<file path="src/rtl/dmem_arbiter.sv">
// dmem_arbiter: shares the single-port data memory between the pipeline MEM
// stage (core port) and an external loader/debug master (ext port).
// The core has priority. A starvation counter guarantees the ext port a slot.
// Lock mode gives the ext port back-to-back bursts.
//
// Ports
//   clock, reset        rising-edge clock, synchronous active-low reset
//   core_*              MEM-stage request; core_stall is asserted when denied
//   ext_*               valid/ready master port; registered read return
//   mem_*               data memory strobes, address and data (mem_rdata is
//                       combinational)
//   debug_state         0 = S_CORE, 1 = S_EXT
module dmem_arbiter #(
  parameter int STARVE_LIMIT = 4
) (
  input  logic        clock,
  input  logic        reset,
  input  logic        core_mem_read,
  input  logic        core_mem_write,
  input  logic [31:0] core_addr,
  input  logic [31:0] core_wdata,
  output logic [31:0] core_rdata,
  output logic        core_stall,
  input  logic        ext_valid,
  input  logic        ext_we,
  input  logic        ext_lock,
  input  logic [31:0] ext_addr,
  input  logic [31:0] ext_wdata,
  output logic        ext_ready,
  output logic        ext_rvalid,
  output logic [31:0] ext_rdata,
  output logic [31:0] mem_addr,
  output logic [31:0] mem_wdata,
  output logic        mem_read,
  output logic        mem_write,
  input  logic [31:0] mem_rdata,
  output logic        debug_state
);

  localparam int CLOG = $clog2(STARVE_LIMIT + 1);
  localparam int CW   = (CLOG > 3) ? CLOG : 3;
  localparam logic [CW-1:0] LIM = CW'(STARVE_LIMIT);

  localparam logic [0:0] S_CORE = 1'b0;
  localparam logic [0:0] S_EXT  = 1'b1;

  logic [0:0]    state, state_nxt;
  logic [CW-1:0] starve_cnt;
  logic          rvalid_q;
  logic          core_req, grant_core, grant_ext;

  // Grant and next-state decode. Holding reset low gates every grant, so
  // all strobes and handshakes are forced to 0 during reset.
  always_comb begin
    core_req   = core_mem_read | core_mem_write;
    grant_ext  = 1'b0;
    grant_core = 1'b0;
    state_nxt  = state;
    if (reset) begin
      case (state)
        S_CORE: begin
          grant_ext  = ext_valid & (!core_req | (starve_cnt == LIM));
          grant_core = core_req & !grant_ext;
          if (grant_ext && ext_lock) state_nxt = S_EXT;
        end
        default: begin
          grant_ext = ext_valid;
          // Leave on a dropped request or on the last (unlocked) beat.
          if (!ext_valid || !ext_lock) state_nxt = S_CORE;
        end
      endcase
    end
  end

  // Memory mux. A simultaneous core read+write is treated as a write.
  always_comb begin
    mem_addr   = '0;
    mem_wdata  = '0;
    mem_read   = 1'b0;
    mem_write  = 1'b0;
    core_rdata = '0;
    if (grant_core) begin
      mem_addr  = core_addr;
      mem_wdata = core_wdata;
      mem_write = core_mem_write;
      mem_read  = core_mem_read & !core_mem_write;
      if (core_mem_read && !core_mem_write) core_rdata = mem_rdata;
    end else if (grant_ext) begin
      mem_addr  = ext_addr;
      mem_wdata = ext_wdata;
      mem_write = ext_we;
      mem_read  = !ext_we;
    end
  end

  assign ext_ready   = grant_ext;
  assign core_stall  = core_req & !grant_core & reset;
  // Gate with reset so a return pending from the cycle before reset is hidden.
  assign ext_rvalid  = rvalid_q & reset;
  assign debug_state = state[0];

  always_ff @(posedge clock) begin
    if (!reset) begin
      state      <= S_CORE;
      starve_cnt <= '0;
      rvalid_q   <= 1'b0;
      ext_rdata  <= '0;
    end else begin
      state <= state_nxt;
      if (grant_ext || !ext_valid || state == S_EXT)
        starve_cnt <= '0;
      else if (grant_core && starve_cnt != LIM)
        starve_cnt <= starve_cnt + 1'b1;
      // rvalid follows the grant state-independently, so a read on the
      // final S_EXT beat still returns data.
      rvalid_q <= grant_ext & !ext_we;
      if (grant_ext && !ext_we) ext_rdata <= mem_rdata;
    end
  end

endmodule
</file>
<file path="config.mk">
export PLATFORM = asap7
export DESIGN_NAME = dmem_arbiter
export DESIGN_NICKNAME = d
export VERILOG_FILES = /design/src/rtl/dmem_arbiter.sv
export SDC_FILE = /design/constraint.sdc
export NUM_CORES = 1
export LEC_CHECK = 0
export BUFFER_PORTS_ARGS = -buffer_cell BUFx3_ASAP7_75t_R
export CAP_MARGIN = 20
export CORE_ASPECT_RATIO = 0.9
export CORE_MARGIN = 1
export CORE_UTILIZATION = 37
export CORNER = BC
export CTS_CLUSTER_SIZE = 30
export DETAILED_ROUTE_END_ITERATION = 6
export GPL_ROUTABILITY_DRIVEN = 0
export PLACE_DENSITY = 0.81
export SLEW_MARGIN = 0
export SYNTH_ARGS = -nofsm -noshare
export SYNTH_HDL_FRONTEND = slang
export SYNTH_SLANG_ARGS = --single-unit
export TNS_END_PERCENT = 100
</file>
<file path="constraint.sdc">
# times in ps, capacitances in fF
create_clock -name clock -period 220 [get_ports clock]
set_clock_uncertainty 10 [all_clocks]
set_input_delay 22 -clock clock [delete_from_list [all_inputs] [get_ports clock]]
set_output_delay 22 -clock clock [all_outputs]
set_load 1 [all_outputs]
</file>
==> flow_summary.ini, run 1 <==
[logic_synthesis]
synth_nets = 463
yosysWarnings = 1
synth-simple-area-share = 0.1138
synth_comb_area_leader = compound AO/OA/AOI/OAI gates
netlist_area_um2 = 35.09
synth_xor_xnor_area_share = 0.009140
synth_compound_area_frac = 0.4321
synth_cells = 296
yosysSeqAreaShare = 0.3074
synth.distinct_cells = 20
avgSynthCellArea_um2 = 0.1186
synth_adder_area_share = 0
synth_seq_cells = 37

[place]
dpl_worst_slack_ps = 6.147
dp_hpwl_mm = 1.282
placed_area_um2 = 61.45
port_buffers = 300
placedCellCount = 637

[layout]
areaGrowthSynthToFinish_pct = 95.60
fill_cells = 469
drive_gt1_frac = 0.7347
final_cell_area_um2 = 68.64
seqCellArea_um2 = 10.82
diodes = 0
final_common_cell = BUFx3
multi_input_area_um2 = 20.18
final_cells = 703
nets = 803
final_cell_mix = 311 x BUFx3, 59 x AO32x1, 40 x BUFx2, 38 x INVx1, 38 x AND2x2

[sta]
rsz0062_at_grt = true
post-route-min-period_ps = 243.8
tightest_slew_ps = 74.33
slew_violations = 0
clock.fmax_mhz = 4101
fin_crit_sh = 1.108
finalSetupViolCount = 98
timing.hold.ws_ps = 2.638
setup_slack_ps = -23.81
slew_headroom = 0.7677
hold_viol = 0

[global_routing]
grt_overflow_total = 0
grt_pass1_wl_mm = 2.437
grt_max_degree = 66
grt_pass1_vias = 4694
grt.total_usage = 0.1404

[die]
rows = 33
die_y_um = 11.24
initial_utilization = 0.3859
dieArea_um2 = 137.8
coreArea_um2 = 90.94
io_pins = 301
die_w_um = 12.27

[drt]
ant_nets = 0
wire_per_inst_um = 2.404
vias = 4923
wl_m2_um = 457
m4_length_um = 334
m3_length_um = 745
drt_iter0_markers = 120
drc_errors = 0
finalWirelength_mm = 1.690
via_per_inst = 7.003
drtPass1Iterations = 4
highest_layer = M5

[critical_path]
path_buf_inv = 3
critPathKind = reg -> out
critical_path_arrival_ps = 212
end_kind = output pin
cp_top_family = buffers and inverters
worstPathCellList = BUFx3 > AND2x2 > BUFx12f > AO32x2 > BUFx3
critPathMostFrequentCell = BUFx3
start_kind = register
cp_slowest_cell = DFFHQNx1
worst_ep_required_time_ps = 188
critPathMaxStageDelay_ps = 44
path_max_fanout = 65

[flow_run]
cap_violations = 0

[outcome]
violations = negative setup slack
outcome = finished with violations

[pwr]
vdd_ir_drop_max_mv = 5.977
power.density_nw_per_um2 = 11610
finalPower_mw = 0.7968
leakage_nw = 51.05

[cts]
cts_buffers = 5
tritoncts = built
clockBufferDepth = 2
insertion_delay_ps = 39
h-tree-depth = 2
cts.sink_count = 37
clk_pin_slew_ps = 27
root_buffer = BUFx2

[hold_path]
min_path_type = in -> reg
==> power breakdown <==
part	internal, mW	switching [mW]
Combinational	0.216	0.115
Sequential	0.267	0.00338
Clock	0.105	0.0904
==> cells by family (layout without fill, tap and decap cells) <==
logic type / Yosys count / in the layout
DFF: 37 / 37
buffers and inverters: 76 / 414
xor gates and xnor gates: 2 / 2
and+or+nand+nor: 44 / 47
AOI/OAI and AO/OA: 137 / 137
==> cell usage after synthesis, drive strengths merged <==
master   n  area share
AO32    65        0.22
INV     40       0.050
AND2    38       0.095
DFFHQN  37        0.31
BUF     36       0.087
AO21    34       0.085
OA211   34        0.11
AND3     3       0.011
OA21     2      0.0058
XOR2     2      0.0091
AND4     1      0.0029
AO31     1      0.0066
NAND2    1      0.0025
OAI21    1      0.0033
OR4      1      0.0029
==> sequential cells by signal (all words and copies together), names as in the netlist <==
| signal | cells |
|---|---|
| rvalid_q | 1 |
| ext_rdata | 32 |
| starve_cnt | 3 |
| debug_state | 1 |
==> final timing paths <==
kind,startpoint,endpoint,slack (ps),cells after the start
worst max-delay path,debug_state,mem_addr[26],-24,5
worst min-delay path,mem_rdata[6],ext_rdata[6],3,3
worst max register to register,starve_cnt[2],ext_rdata[2],7,8
worst min register to register,starve_cnt[1],starve_cnt[0],50,2
==> cell type report <==
cell class	instances	area share
Timing Repair Buffer	366	0.4798
Multi-Input combinational cell	186	0.2940
Sequential cell	37	0.1576
Tap cell	66	0.02804
Inverter	40	0.02613
Clock buffer	7	0.01338
Clock inverter	1	0.001062
==> worst min-delay path, delay by kind of cell <==
family          cells  cell delay [ps]
buf+inv             2               22
compound gates      1               21
==> repair_timing <==
item,4_1_cts,5_1_grt
pin swaps,4,15
gates resized for setup,26,14
hold endpoints to repair,34,0
setup endpoints to repair,99,122
gates cloned,5,4
hold buffers,35,0
setup buffers,14,1
==> per-stage QoR <==
stage / util / setup TNS (ps)
2_1_floorplan: - / 0
3_3_place_gp: 0.6758 / 0
3_5_place_dp: 0.6758 / 0
4_1_cts: 0.7451 / -1525
5_1_grt: 0.7549 / -2308
6_report: 0.7549 / -1828
==> routing by layer <==
layer	global-route usage	vias up
M2	0.2414	2403
M4	0.1169	163
M7	0	-
M5	0.06846	0
M6	0	0
M3	0.2681	551
M1	-	1806
Note: power is estimated with default switching activity, not from simulation.
==> inputs of run 2 (changes only) <==
--- a/config.mk
+++ b/config.mk
@@ -14,6 +14,7 @@
 export CTS_CLUSTER_SIZE = 30
 export DETAILED_ROUTE_END_ITERATION = 6
 export GPL_ROUTABILITY_DRIVEN = 0
+export MAX_ROUTING_LAYER = M5
 export PLACE_DENSITY = 0.81
 export SLEW_MARGIN = 0
 export SYNTH_ARGS = -nofsm -noshare
==> run 2 against run 1 <==
Net effect:
- the flow still finishes with violations (negative setup slack)
- register-to-register slack hardly changed
- die area did not move
- routed wire length shrank 3.7%
- first-iteration DRC count rose by 92%
- core utilization fell by 1.7 points
- sequential share of layout area up 0.36 points
- fmax rose by 1.5%
- cell area fell by 2.3%
- largest cell class unchanged
==> flow_summary.ini, run 2 (synthesis gave the netlist of run 1 again) <==
[critical_path]
worst_ep_required_time_ps = 188
critPathMostFrequentCell = BUFx3
cp_top_family = buffers and inverters
critPathMaxStageDelay_ps = 45
rrSetupSlack_ps = 8
critPathKind = reg -> out
worstPathCellList = BUFx3 > AND2x2 > BUFx12f > AO32x1 > BUFx3
critical_path_arrival_ps = 208
start_kind = register
end_kind = output pin
cp_slowest_cell = DFFHQNx1
r2r-end = ext_rdata[10]
path_buf_inv = 3
rr_worst_depth = 6
r2r-start = starve_cnt[1]
path_max_fanout = 65

[layout]
final_cell_mix = 312 x BUFx3, 59 x AO32x1, 42 x BUFx2, 38 x AND2x2, 37 x INVx1
areaGrowthSynthToFinish_pct = 91.19
nets = 794
top_regs = ext_rdata: 32 flops, starve_cnt: 3 flops
largest_reg_flops = 32
top_register = ext_rdata
final_common_cell = BUFx3
fill_cells = 450
drive_gt1_frac = 0.7309
final_cell_area_um2 = 67.10
diodes = 0

[sta]
slew_violations = 0
rsz0062_at_grt = true
post-route-min-period_ps = 240.3
tightest_slew_ps = 71.01
fin_crit_sh = 1.092
setup_slack_ps = -20.26
slew_headroom = 0.7781
hold_viol = 0
clock.fmax_mhz = 4162
finalSetupViolCount = 98

[global_routing]
grt.total_usage = 0.1802
grt_max_degree = 66
grt_pass1_vias = 4740
grt_overflow_total = 0
grt_pass1_wl_mm = 2.401

[hold_path]
whs_endpoint = ext_rdata[0]
hold-path-cell-count = 3
hold_start = mem_rdata[0]
min_path_type = in -> reg

[die]
rows = 33
initial_utilization = 0.3859
die_w_um = 12.27
coreArea_um2 = 90.94
io_pins = 301
die_y_um = 11.24
dieArea_um2 = 137.8

[place]
dp_hpwl_mm = 1.283
port_buffers = 300
dpl_worst_slack_ps = 6.840
placed_area_um2 = 61.45

[outcome]
violations = negative setup slack
outcome = finished with violations

[cts]
cts.sink_count = 37
clockBufferDepth = 2
cts_buffers = 5
clk_pin_slew_ps = 25
insertion_delay_ps = 39
root_buffer = BUFx2
h-tree-depth = 2
tritoncts = built

[drt]
via_per_inst = 6.890
wire_per_inst_um = 2.344
ant_nets = 0
drtPass1Iterations = 4
vias = 4782
drt_iter0_markers = 230
drc_errors = 0
finalWirelength_mm = 1.627

[flow_run]
cap_violations = 0

[pwr]
power.density_nw_per_um2 = 11590
leakage_nw = 48.89
vdd_ir_drop_max_mv = 6.023
run 2: cell count changes in the layout (fill, tap and decap cells not counted), sizes merged:
cell | previous run | this run
AND3 | 6 | 4
BUF | 373 | 367
INV | 41 | 40
run 2: final cells by class:
cell class	instances	area [µm²]	share of cell area
Tap cell	66	1.925	0.02868
Inverter	40	1.793	0.02673
Timing Repair Buffer	359	31.90	0.4754
Sequential cell	37	10.82	0.1612
Multi-Input combinational cell	184	19.76	0.2944
Clock buffer	8	0.9040	0.01347
run 2: metal layers:
metal | wire, µm | up-vias | track usage
M1 | - | 1784 | -
M2 | 446 | 2305 | 0.2454
M3 | 687 | 525 | 0.2511
M4 | 327 | 168 | 0.1111
M5 | 166 | 0 | 0.08099
M6 | 0 | 0 | -
M7 | 0 | - | -
run 2: how the worst max path moves through the flow:
stage             startpoint      endpoint  cells after the start  slack (ps)
6_report         debug_state  mem_addr[10]                      5         -20
2_1_floorplan  starve_cnt[1]  mem_addr[25]                      5          32
3_5_place_dp   starve_cnt[2]  ext_rdata[4]                      6           7
5_1_grt        starve_cnt[2]  mem_wdata[6]                      6         -24
3_3_place_gp     debug_state  ext_rdata[9]                      6          10
4_1_cts        starve_cnt[2]   mem_addr[2]                      6         -15
run 2: tightest hold or removal path, delay by kind of cell:
kind	cells	cell delay, ps
buffers and inverters	2	22
AO/OA/AOI/OAI	1	21
run 2: stage by stage:
step                hold WS [ps]  power (mW)  std cells  setup TNS [ps]  utilization
finish                     3.026      0.7776        694           -1486       0.7379
global route               1.451      0.7972        694           -1916       0.7379
CTS                        2.808      0.7745        693           -1122       0.7337
detailed placement         26.33      0.5782        637               0       0.6758
global placement           26.37      0.5756        637               0       0.6758
floorplan                  14.95      0.4021        296               0            -
run 2: timing repair:
item | CTS | global route
resized for setup | 16 | 4
endpoints found under the hold margin | 34 | 0
setup buffers | 10 | 1
hold buffers | 35 | 0
endpoints found under the setup margin | 99 | 127
cloned | 3 | 0
pin swaps | 2 | 24
run 2: report_power, final:
group	leakage (nW)	total, mW	switching (mW)	internal, mW
Clock	0.718	0.183	0.0849	0.0977
Combinational	42.0	0.324	0.112	0.213
Sequential	6.15	0.271	0.00372	0.267
Total	48.9	0.778	0.200	0.577
==> inputs of run 3 (changes only) <==
--- a/config.mk
+++ b/config.mk
@@ -8,7 +8,7 @@
 export BUFFER_PORTS_ARGS = -buffer_cell BUFx3_ASAP7_75t_R
 export CAP_MARGIN = 20
 export CORE_ASPECT_RATIO = 0.9
-export CORE_MARGIN = 1
+export CORE_MARGIN = 0.5
 export CORE_UTILIZATION = 37
 export CORNER = BC
 export CTS_CLUSTER_SIZE = 30
==> run 3 against run 2 <==
Net effect:
- the flow still finishes with violations (negative setup slack)
- fmax up 1.1%
- sequential cell count stayed put
- die area down 16%
- cell area decreased by 0.24%
- highest routed layer unchanged
==> flow_summary.ini, run 3 (synthesis gave the netlist of run 1 again) <==
[layout]
largest_reg_flops = 32
drive_gt1_frac = 0.7250
final_common_cell = BUFx3
top_regs = ext_rdata: 32 flops, starve_cnt: 3 flops
final_cells = 697
top_register = ext_rdata
nets = 796
diodes = 0
final_cell_mix = 313 x BUFx3, 59 x AO32x1, 41 x BUFx2, 39 x INVx1, 38 x AND2x2
areaGrowthSynthToFinish_pct = 90.74

[drt]
drtPass1Iterations = 4
finalWirelength_mm = 1.522
wire_per_inst_um = 2.184
ant_nets = 0
via_per_inst = 7.053
drc_errors = 0
drt_iter0_markers = 168
vias = 4916

[place]
placedCellCount = 641
dp_hpwl_mm = 1.138
port_buffers = 300

[outcome]
outcome = finished with violations
violations = negative setup slack

[sta]
finalSetupViolCount = 98
tightest_slew_ps = 83.20
clock.fmax_mhz = 4207
hold_viol = 0
slew_headroom = 0.7400
slew_violations = 0
post-route-min-period_ps = 237.7
setup_slack_ps = -17.72
rsz0062_at_grt = true
finalSetupTns_ps = -1382
fin_crit_sh = 1.081

[pwr]
leakage_nw = 48.76
vdd_ir_drop_max_mv = 4.515
power.density_nw_per_um2 = 10810

[die]
coreArea_um2 = 93.69
dieArea_um2 = 115.3
io_pins = 301
initial_utilization = 0.3746
die_y_um = 10.24
rows = 34
die_w_um = 11.27

[critical_path]
critical_path_arrival_ps = 206
end_kind = output pin
critPathKind = reg -> out
worst_ep_required_time_ps = 188
rrSetupSlack_ps = 11
worstPathCellList = INVx1 > OR4x2 > BUFx4f > AO32x1 > BUFx3
path_max_fanout = 32
cp_slowest_cell = DFFHQNx1
critPathMaxStageDelay_ps = 43
start_kind = register
cp_top_family = buffers and inverters
path_buf_inv = 3

[cts]
clk_pin_slew_ps = 24
tritoncts = built
cts.sink_count = 37
root_buffer = BUFx2
insertion_delay_ps = 37
clockBufferDepth = 2
cts_buffers = 5
h-tree-depth = 2

[global_routing]
grt_max_degree = 66
grt_pass1_wl_mm = 2.175
grt_overflow_total = 0
use_m3 = 0.2881
grtUsagem2 = 0.3120
gr-usage-m4 = 0.07331
grt_most_used_layer = M2
grt_pass1_vias = 4630
grt.total_usage = 0.1958

[hold_path]
min_path_type = in -> reg

[flow_run]
cap_violations = 0
## run 3: worst reg2reg max path, delay by kind of cell (launching register included)
kind                   cells  stage delay (ps)
DFF                        1               48
AOI/OAI and AO/OA          3               66
buffers and inverters      2               52
and+or+nand+nor            1               27
## run 3: per-stage QoR
stage / utilization / area [µm²] / power, mW / worst slack, ps / hold slack (ps)
finish: 0.7144 / 66.94 / 0.7234 / -17.72 / 3.830
global route: 0.7144 / 66.94 / 0.7431 / -21.35 / 1.405
CTS: 0.7059 / 66.13 / 0.7185 / -13.93 / 3.573
detailed placement: 0.6578 / 61.63 / 0.5785 / 12.49 / 26.64
global placement: 0.6578 / 61.63 / 0.5764 / 14.07 / 26.55
floorplan: - / 35.09 / 0.4021 / 31.85 / 14.95
## run 3: per-layer routing
layer | part of all wire | vias to the layer above | wire [µm]
M1 | - | 1787 | -
M2 | 0.31 | 2397 | 471
M3 | 0.45 | 553 | 689
M4 | 0.16 | 179 | 237
M5 | 0.081 | 0 | 123
M6 | 0 | 0 | 0
M7 | 0 | - | 0
## run 3: worst paths after layout
kind	from	depth (start not counted)	to
hold / removal	mem_rdata[8]	3	ext_rdata[8]
setup / recovery	starve_cnt[1]	5	mem_addr[14]
setup reg to reg	debug_state	6	ext_rdata[19]
hold reg to reg	ext_rdata[29]	3	ext_rdata[29]
## run 3: final cells by class
cell class | instances | area, µm²
clock buffer | 7 | 0.5540
fill | 488 | 26.75
inverter | 40 | 1.764
multi-input combinational | 184 | 19.71
sequential | 37 | 10.79
tap | 68 | 1.983
timing repair buffer | 361 | 32.13
## run 3: power breakdown
part	switching [mW]	internal [mW]
Clock	0.0802	0.0474
Combinational	0.113	0.213
Sequential	0.00342	0.267
## run 3: what timing repair did
action,in CTS,in global routing
gates resized for setup,18,7
hold buffers,35,0
setup buffers,6,2
pin swaps,3,13
endpoints found under the setup margin,98,98
cloned,2,4
endpoints found under the hold margin,34,0
